File: src/rtl/enc_pkg.sv
// Shared definitions for the one-hot encoder slice: code-width derivation,
// counter width default and the handshake state encoding.
package enc_pkg;

  function automatic int enc_w(input int n);
    return (n < 2) ? 1 : $clog2(n);
  endfunction

  localparam int CNT_W_DEF = 8;

  // Default one-hot width and the binary index width it maps onto.
  localparam int ENC_N = 4;
  localparam int ENC_W = enc_w(ENC_N);

  // Output register occupancy; the value doubles as out_vld.
  typedef enum logic {
    EMPTY = 1'b0,
    FULL  = 1'b1
  } state_e;

endpackage

File: src/rtl/onehot_encoder_reg_if.sv
// Bus bundle for the registered one-hot encoder: input beat, output beat and
// error-counter control.
interface onehot_encoder_reg_if
  import enc_pkg::*;
#(
  parameter int N     = ENC_N,
  parameter int CNT_W = CNT_W_DEF
);
  localparam int W = enc_w(N);

  // A beat moves on a rising edge where vld && rdy; the producer holds vld and
  // data stable until then, and rdy may depend combinationally on the far side.
  logic             in_vld;
  logic             in_rdy;
  logic [N-1:0]     in_data;
  logic             out_vld;
  logic             out_rdy;
  logic [W-1:0]     out_code;
  logic             out_err;
  logic [CNT_W-1:0] err_cnt;
  logic             clr_err;

  modport master (
    output in_vld, in_data, out_rdy, clr_err,
    input  in_rdy, out_vld, out_code, out_err, err_cnt
  );

  modport slave (
    input  in_vld, in_data, out_rdy, clr_err,
    output in_rdy, out_vld, out_code, out_err, err_cnt
  );

endinterface

File: src/rtl/onehot_encoder_reg_prio_enc.sv
// Combinational LSB-priority encoder: lowest set bit wins, with zero and
// multi-hot flags so callers can judge whether the word was strictly one-hot.
module prio_enc
  import enc_pkg::*;
#(
  parameter int N = ENC_N,
  localparam int W = enc_w(N)
) (
  input  logic [N-1:0] in_data,
  output logic [W-1:0] code,
  output logic         zero,
  output logic         multi
);

  // Scan downwards so the lowest set bit is the last one written.
  always_comb begin
    code = '0;
    for (int i = N - 1; i >= 0; i--) begin
      if (in_data[i]) code = W'(i);
    end
  end

  assign zero  = ~|in_data;
  assign multi = |(in_data & (in_data - N'(1)));

endmodule

File: src/rtl/onehot_encoder_reg.sv
// Registered one-hot-to-binary encoder with valid/ready on both sides and a
// saturating count of accepted malformed beats.
module onehot_encoder_reg
  import enc_pkg::*;
#(
  parameter int N     = ENC_N,
  parameter int CNT_W = CNT_W_DEF
) (
  input  logic                clk,
  input  logic                rst,
  onehot_encoder_reg_if.slave bus,
  output state_e              dbg_state
);

  localparam int W = enc_w(N);
  localparam logic [CNT_W-1:0] CNT_MAX = {CNT_W{1'b1}};

  state_e           state_q, state_d;
  logic [W-1:0]     code_q;
  logic             err_q;
  logic [CNT_W-1:0] cnt_q;

  logic [W-1:0]     enc_code;
  logic             enc_zero, enc_multi;
  logic             accept, err_beat;

  prio_enc #(.N(N)) u_prio_enc (
    .in_data (bus.in_data),
    .code    (enc_code),
    .zero    (enc_zero),
    .multi   (enc_multi)
  );

  // No skid buffer: a full register frees up only when the consumer takes it.
  assign bus.in_rdy = (state_q == EMPTY) || bus.out_rdy;
  assign accept     = bus.in_vld && bus.in_rdy;
  assign err_beat   = accept && (enc_zero || enc_multi);

  always_ff @(posedge clk or posedge rst) begin
    if (rst) state_q <= EMPTY;
    else     state_q <= state_d;
  end

  always_comb begin
    state_d = state_q;
    case (state_q)
      EMPTY:   if (accept) state_d = FULL;
      FULL:    if (!accept && bus.out_rdy) state_d = EMPTY;
      default: state_d = EMPTY;
    endcase
  end

  // Code and flag keep their stale values after a drain.
  always_ff @(posedge clk or posedge rst) begin
    if (rst) begin
      code_q <= '0;
      err_q  <= 1'b0;
    end else if (accept) begin
      code_q <= enc_code;
      err_q  <= enc_zero || enc_multi;
    end
  end

  // Clear outranks counting, but an error beat in the clearing cycle survives.
  always_ff @(posedge clk or posedge rst) begin
    if (rst) begin
      cnt_q <= '0;
    end else if (bus.clr_err) begin
      cnt_q <= err_beat ? CNT_W'(1) : '0;
    end else if (err_beat && (cnt_q != CNT_MAX)) begin
      cnt_q <= cnt_q + CNT_W'(1);
    end
  end

  assign bus.out_vld  = (state_q == FULL);
  assign bus.out_code = code_q;
  assign bus.out_err  = err_q;
  assign bus.err_cnt  = cnt_q;
  assign dbg_state    = state_q;

endmodule

File: src/flat_wrapper.sv
// flat-port wrapper written by rule: the top's interface ports become plain ports
module onehot_encoder_reg_flat import enc_pkg::*;
#(
  parameter int N     = ENC_N,
  parameter int CNT_W = CNT_W_DEF
)
  (clk, rst, dbg_state, bus_in_vld, bus_in_data, bus_out_rdy, bus_clr_err, bus_in_rdy, bus_out_vld, bus_out_code, bus_out_err, bus_err_cnt);
  onehot_encoder_reg_if #(.N(N), .CNT_W(CNT_W)) bus_i ();
  input  logic clk;
  input  logic rst;
  output state_e dbg_state;
  input wire logic [$bits(bus_i.in_vld)-1:0] bus_in_vld;
  input wire logic [$bits(bus_i.in_data)-1:0] bus_in_data;
  input wire logic [$bits(bus_i.out_rdy)-1:0] bus_out_rdy;
  input wire logic [$bits(bus_i.clr_err)-1:0] bus_clr_err;
  output wire logic [$bits(bus_i.in_rdy)-1:0] bus_in_rdy;
  output wire logic [$bits(bus_i.out_vld)-1:0] bus_out_vld;
  output wire logic [$bits(bus_i.out_code)-1:0] bus_out_code;
  output wire logic [$bits(bus_i.out_err)-1:0] bus_out_err;
  output wire logic [$bits(bus_i.err_cnt)-1:0] bus_err_cnt;
  assign bus_i.in_vld = bus_in_vld;
  assign bus_i.in_data = bus_in_data;
  assign bus_i.out_rdy = bus_out_rdy;
  assign bus_i.clr_err = bus_clr_err;
  assign bus_in_rdy = bus_i.in_rdy;
  assign bus_out_vld = bus_i.out_vld;
  assign bus_out_code = bus_i.out_code;
  assign bus_out_err = bus_i.out_err;
  assign bus_err_cnt = bus_i.err_cnt;
  onehot_encoder_reg #(.N(N), .CNT_W(CNT_W)) u_core (.clk(clk), .rst(rst), .bus(bus_i), .dbg_state(dbg_state));
endmodule
File: config.mk
export PLATFORM = ihp-sg13g2
export DESIGN_NAME = onehot_encoder_reg_flat
export DESIGN_NICKNAME = d
export VERILOG_FILES = /design/src/rtl/enc_pkg.sv /design/src/rtl/onehot_encoder_reg_if.sv /design/src/rtl/onehot_encoder_reg_prio_enc.sv /design/src/rtl/onehot_encoder_reg.sv /design/src/flat_wrapper.sv
export SDC_FILE = /design/constraint.sdc
export NUM_CORES = 1
export LEC_CHECK = 0
export BUFFER_PORTS_ARGS = -buffer_cell sg13g2_buf_4
export CAP_MARGIN = 20
export CORE_AREA = 22 22 85 88
export CTS_CLUSTER_DIAMETER = 40
export DETAILED_ROUTE_END_ITERATION = 10
export DIE_AREA = 0 0 107 110
export RECOVER_POWER = 25
export SYNTH_ARGS = -nofsm -noshare
export SYNTH_HDL_FRONTEND = slang
export SYNTH_SLANG_ARGS = --single-unit
File: constraint.sdc
create_clock -name clk -period 1.5 [get_ports clk]
set_input_delay 0.15 -clock clk [delete_from_list [all_inputs] [get_ports clk]]
set_output_delay 0.15 -clock clk [all_outputs]
set_load 0.03 [all_outputs]
# == After elaboration in Yosys (flattened, before gate mapping) ==
# Cells that the tools add are included.
# classes
add_sub_neg,2
n_mux,10
bitwise_logic,2
reduce_logical,11
n_eq_ne,1
# op_table
operator,count
$mux 8,2
$add 8x1->8 const B,1
$mux 2,4
$ne 8x8->1 const B,1
$reduce_or 4->1,2
$and 4x4->4,1
$logic_and 1x1->1,4
$sub 4x1->4 const B,1
$mux 1,3
$logic_not 1->1,2
$logic_or 1x1->1,2
$pmux 1 s2,1
$reduce_bool 2->1,1
$not 1->1,1
# word_totals
in_bits,9
wordCells,30
ff_bits,12
output_inout_bits,14

# == Longest topological paths before layout ==
# logic_depth
ltp_word,8
mapped_depth,5
depth_no_buf,5

# == Hierarchy ==
# A second synthesis with hierarchy kept.
# hier_totals
hier_cells,74
area_unflattened_um2,1219.3
# by_module_without_submodules
mod,cells_per_inst,n_inst,area_each_um2,seq_area_each_um2
onehot_encoder_reg,63,1,1119.5,587.9
prio_enc,11,1,99.8,0.0

# == Least setup slack after synthesis ==
# OpenSTA, ideal clock, no wires.
# synth_path
path_type,flip-flop to flip-flop
from,"register u_core.state_q, in the netlist u_core.bus.out_vld"
to,"register u_core.cnt_q[5], in the netlist u_core.bus.err_cnt[5]"
slack_ps,310
arrival_time_ps,1064
n_path_buf,0
required_ps,1374
synth_period_minus_slack_ps,1190
stages_incl_launch_ff,6
cell_sequence,dfrbpq_1 > nand2b_1 > nand2_1 > nor4_2 > and4_1 > nor3_1
# synth_via
elab_chain_len,6
# synth_lines
element,line_no,source
start: declaration,onehot_encoder_reg.sv:18,"state_e state_q, state_d;"
start signal: assignment,onehot_encoder_reg.sv:41,else state_q <= state_d;
$not 1->1,onehot_encoder_reg.sv:35,assign bus.in_rdy = (state_q == EMPTY) || bus.out_rdy;
$logic_or 1x1->1,onehot_encoder_reg.sv:35,
via bus_in_rdy,flat_wrapper.sv:16,output wire logic [$bits(bus_i.in_rdy)-1:0] bus_in_rdy;
$logic_and 1x1->1,onehot_encoder_reg.sv:36,assign accept = bus.in_vld && bus.in_rdy;
$logic_and 1x1->1,onehot_encoder_reg.sv:37,assign err_beat = accept && (enc_zero || enc_multi);
$logic_and 1x1->1,onehot_encoder_reg.sv:70,end else if (err_beat && (cnt_q != CNT_MAX)) begin
$reduce_bool 2->1 (no line),--,
end signal: assignment,onehot_encoder_reg.sv:69,cnt_q <= err_beat ? CNT_W'(1) : '0;
end signal: assignment,onehot_encoder_reg.sv:71,cnt_q <= cnt_q + CNT_W'(1);
end: declaration,onehot_encoder_reg.sv:21,logic [CNT_W-1:0] cnt_q;
# The timed path passes the listed nets, and every way through them passes these cells.
# A chain may end at the register's enable or synchronous reset.

# == Worst setup path in the final report ==
# layout_path
from,"register u_core.cnt_q[0], in the netlist u_core.bus.err_cnt[0]"
to,"register u_core.cnt_q[5], in the netlist u_core.bus.err_cnt[5]"
# layout_via
elab_chain_len,3
word_cells_on_any_way,6
# layout_lines
element,line_no
$add 8x1->8 or $ne 8x8->1 (tied branches),"onehot_encoder_reg.sv:71, onehot_encoder_reg.sv:70"
$mux 8 or $logic_and 1x1->1 (tied branches),onehot_encoder_reg.sv:70
$mux 8 or $reduce_bool 2->1 (tied branches),--
# Several ways; a longest one is shown, not always the timed one. The select of a mux whose other input is x is not followed.

==> out/results.md <==
### Finish
* **Core Util, Final** 0.385
* **total of fill cells in the finished design** 270
* **Layout Cells excl Fill** 99
* **share of final-layout standard cells stronger than drive strength 1** 0.273
* **number of inserted diodes** 0
* **total area of multi-input combinational cells** 579 sq um
* **footprint of the flip-flops and latches** 588 sq um
* **synthesis-to-layout area growth** 28.7%
* **# nets final** 110

### Yosys
* **cell type contributing the most total cell area after synthesis** dfrbpq_1
* **warnings from Yosys** 1
* **Synth Cell Area** 1210 sq um
* **post-synthesis net count** 83
* **post-synthesis cell count** 74
* **number of storage elements in the synthesis netlist** 12
* **number of unique standard cell types used by synthesis** 24
* **Syn Area/Cell** 16.3 sq um
* **proportion of synthesized chip area in sequential cells** 0.487
* **leading post-synthesis cells by cell area** dfrbpq_1 (49%), mux2_1 (6.0%), nor2_1 (4.8%), a21oi_1 (4.5%), nor2b_1 (3.8%)
* **fraction of post-synthesis cell area in the top cell type by area** 0.487

### Worst setup path
* **data arrival time of the critical path** 1.27 ns
* **critical path's largest stage delay** 0.31 ns
* **reg-to-reg critical path startpoint** u_core.bus.err_cnt[0]$_DFFE_PP0P_
* **Crit-path slowest cell** nor4_2
* **Crit. End Element** flip-flop
* **kind of start point of the critical path** flip-flop
* **list of cells traversed by the critical path** and2_2 > nand3_1 > nor4_2 > and4_1 > nor3_1
* **worst reg2reg endpoint** u_core.bus.err_cnt[5]$_DFFE_PP0P_
* **critical setup path kind** reg -> reg
* **biggest fanout along the worst timing path** 7
* **required time at the endpoint of the critical path** 1.56 ns
* **flop2flop setup slack** 0.29 ns
* **Worst R2R Path Depth** 5

### Route
* **Metal3 Wirelength** 1130 um
* **post-detailed-routing wire length** 2490 um
* **WL Metal4** 22 um
* **DRT Pass-1 Iters** 2
* **Metal2 Routed Length** 1340 um
* **antenna-violating nets left** 0
* **Remaining DRCs** 0
* **number of design-rule violations left by the first detailed-router iteration** 25
* **vias post-DR** 558
* **vias per cell** 5.64
* **routed length per placed instance** 25.1 um

### Floorplanning
* **height of the die** 110 um
* **Total Die Area** 11800 sq um
* **number of tap cells added at floorplan** 0
* **initial standard-cell utilization of the core** 0.299
* **Top-Level Pins** 23
* **Die Wd** 107 um
* **area of the core region** 4040 sq um
* **Cell Rows** 17

### Placed design
* **dpl cells** 96
* **worst slack after detailed placement** 0.281 ns
* **placed wire-length estimate after detailed placement** 2030 um
* **global placer's final weighted congestion** 0.506
* **I/O Buffers** 22

### Global routing
* **antenna violations before repair** 0
* **number of global-route vias before repair** 582
* **maximum number of pins on one net before global-route repair** 9
* **GRT Util Overall** 0.0307
* **Congestion Overflow GR** 0
* **global-route wire length before repair** 3790 um

### Clock network
* **count of H-tree levels built during CTS** 1
* **total clock buffers created by CTS** 3
* **insertion delay of the later-clocked pin in the worst-skew pair** 0.17 ns
* **total of cells resized after clock tree synthesis** 0
* **root buffer selected by CTS** buf_2
* **Setup Buffers After CTS** 0
* **Clock Path Buffers** 2
* **clock transition time at the flip-flop clock pins of the worst setup and hold paths** 0.07 ns
* **number of hold buffers added after cts** 0
* **TritonCTS clock tree** done
* **clock sink count** 12

### Worst hold path
* **number of instances on the worst hold path** 2
* **WHS Endpoint** u_core.bus.out_vld$_DFF_PP0_
* **Min-Delay Startpoint** bus_in_vld
* **Hold Path Class** in -> reg

### STA
* **Max Transition Viols Final** 0
* **TNS Setup** 0 ns
* **Setup Skew** 0.00680 ns
* **RSZ-0062 raised after global routing** false
* **Worst-Margin Slew** 0.300 ns
* **final period utilization** 0.809
* **hold_ws** 0.131 ns
* **final critical path time including I/O delays and setup** 1.21 ns
* **pins over their fanout limit** 0
* **least setup slack across all paths after layout** 0.286 ns
* **relative slew slack** 0.880
* **final hold violation count** 0
* **number of endpoints failing setup at the final stage** 0
* **peak clock frequency supported by timing** 0.824 GHz

### Power
* **reported leakage power** 0.161 uW
* **power density of the placed cells** 428 nW/um^2
* **worst IR drop on VDD** 1480 uV

### Flow run
* **Max-Cap Viols** 0

### Run status
* **run status** finished clean

[report_power, final]
| group | internal, uW | switching [uW] | total (uW) |
|---|---|---|---|
| logic | 49.8 | 52.5 | 102 |
| registers | 448 | 8.84 | 457 |
| clock network | 40.1 | 66.3 | 107 |
[logic make-up (layout without fill, tap and decap cells)]
kind of cell | Yosys count | in the layout | share of synthesized area
AND/OR/NAND/NOR | 38 | 38 | 0.309
AO/OA/AOI/OAI | 12 | 12 | 0.0976
flip-flops | 12 | 12 | 0.487
XOR/XNOR | 1 | 1 | 0.0120
multiplexers | 4 | 4 | 0.0601
buffers and inverters | 7 | 32 | 0.0345
[registers in the layout (all words and copies together) (netlist names)]
register,flops
u_core.bus.err_cnt,8
u_core.bus.out_code,2
u_core.bus.out_err,1
u_core.bus.out_vld,1
[critical path, delay by kind of cell, from the launching register on]
kind	cells	cell delay (ns)
DFF	1	0.23
and+or+nand+nor	5	0.87
[through the flow]
stage	power, uW	area, sq um
4_1_cts	672	1550
3_5_place_dp	571	1530
2_1_floorplan	520	1210
3_3_place_gp	570	1530
6_report	666	1550
5_1_grt	689	1550
[layout by cell type, fill, tap and decap left out, drive strengths merged]
cell and instances:
buf 26, dfrbpq 12, nor2 8, a21oi 6, nor2b 5, inv 5, nor3 5, nand2b 4
nand3 4, mux2 4, o21ai 3, and2 3, and3 2, and4 2, a21o 2, nor4 2
or2 1, xnor2 1, nand2 1, nand3b 1, a22oi 1, dlygate4sd2 1
[how the worst max path moves through the flow]
stage                                            startpoint                                 to  slack (ns)  cells after the start
final                     u_core.bus.err_cnt[0]$_DFFE_PP0P_  u_core.bus.err_cnt[5]$_DFFE_PP0P_        0.29                      5
after global routing      u_core.bus.err_cnt[0]$_DFFE_PP0P_  u_core.bus.err_cnt[7]$_DFFE_PP0P_        0.15                      5
after CTS                 u_core.bus.err_cnt[0]$_DFFE_PP0P_  u_core.bus.err_cnt[5]$_DFFE_PP0P_        0.27                      5
after detailed placement  u_core.bus.err_cnt[0]$_DFFE_PP0P_  u_core.bus.err_cnt[5]$_DFFE_PP0P_        0.28                      5
after global placement    u_core.bus.err_cnt[0]$_DFFE_PP0P_  u_core.bus.err_cnt[5]$_DFFE_PP0P_        0.29                      5
after floorplan                u_core.bus.out_vld$_DFF_PP0_  u_core.bus.err_cnt[5]$_DFFE_PP0P_        0.31                      5
[synth_stat cells]
library cell  number
buf_1              2
o21ai_1            3
inv_1              5
nor4_1             1
a21oi_1            6
and2_1             2
nor3_2             1
nor2b_1            5
mux2_1             4
or2_1              1
nand2_1            1
a22oi_1            1
nand2b_1           4
and4_1             2
nor2_1             8
nor4_2             1
dfrbpq_1          12
nor3_1             4
a21o_1             2
and2_2             1
nand3b_1           1
xnor2_1            1
nand3_1            4
and3_1             2
[per-layer routing]
layer / part of all wire / track usage / up-vias
Metal1: - / - / 314
Metal4: 0.0089 / 0 / 0
Metal5: 0 / 0 / -
Metal2: 0.54 / 0.0776 / 242
Metal3: 0.45 / 0.0484 / 2
[layout make-up]
type                            instances  area share
Timing Repair Buffer                   24       0.215
Inverter                                5      0.0175
Clock buffer                            3      0.0175
Multi-Input combinational cell         55       0.372
Sequential cell                        12       0.378
No activity file was read; power rests on OpenSTA's default activity.
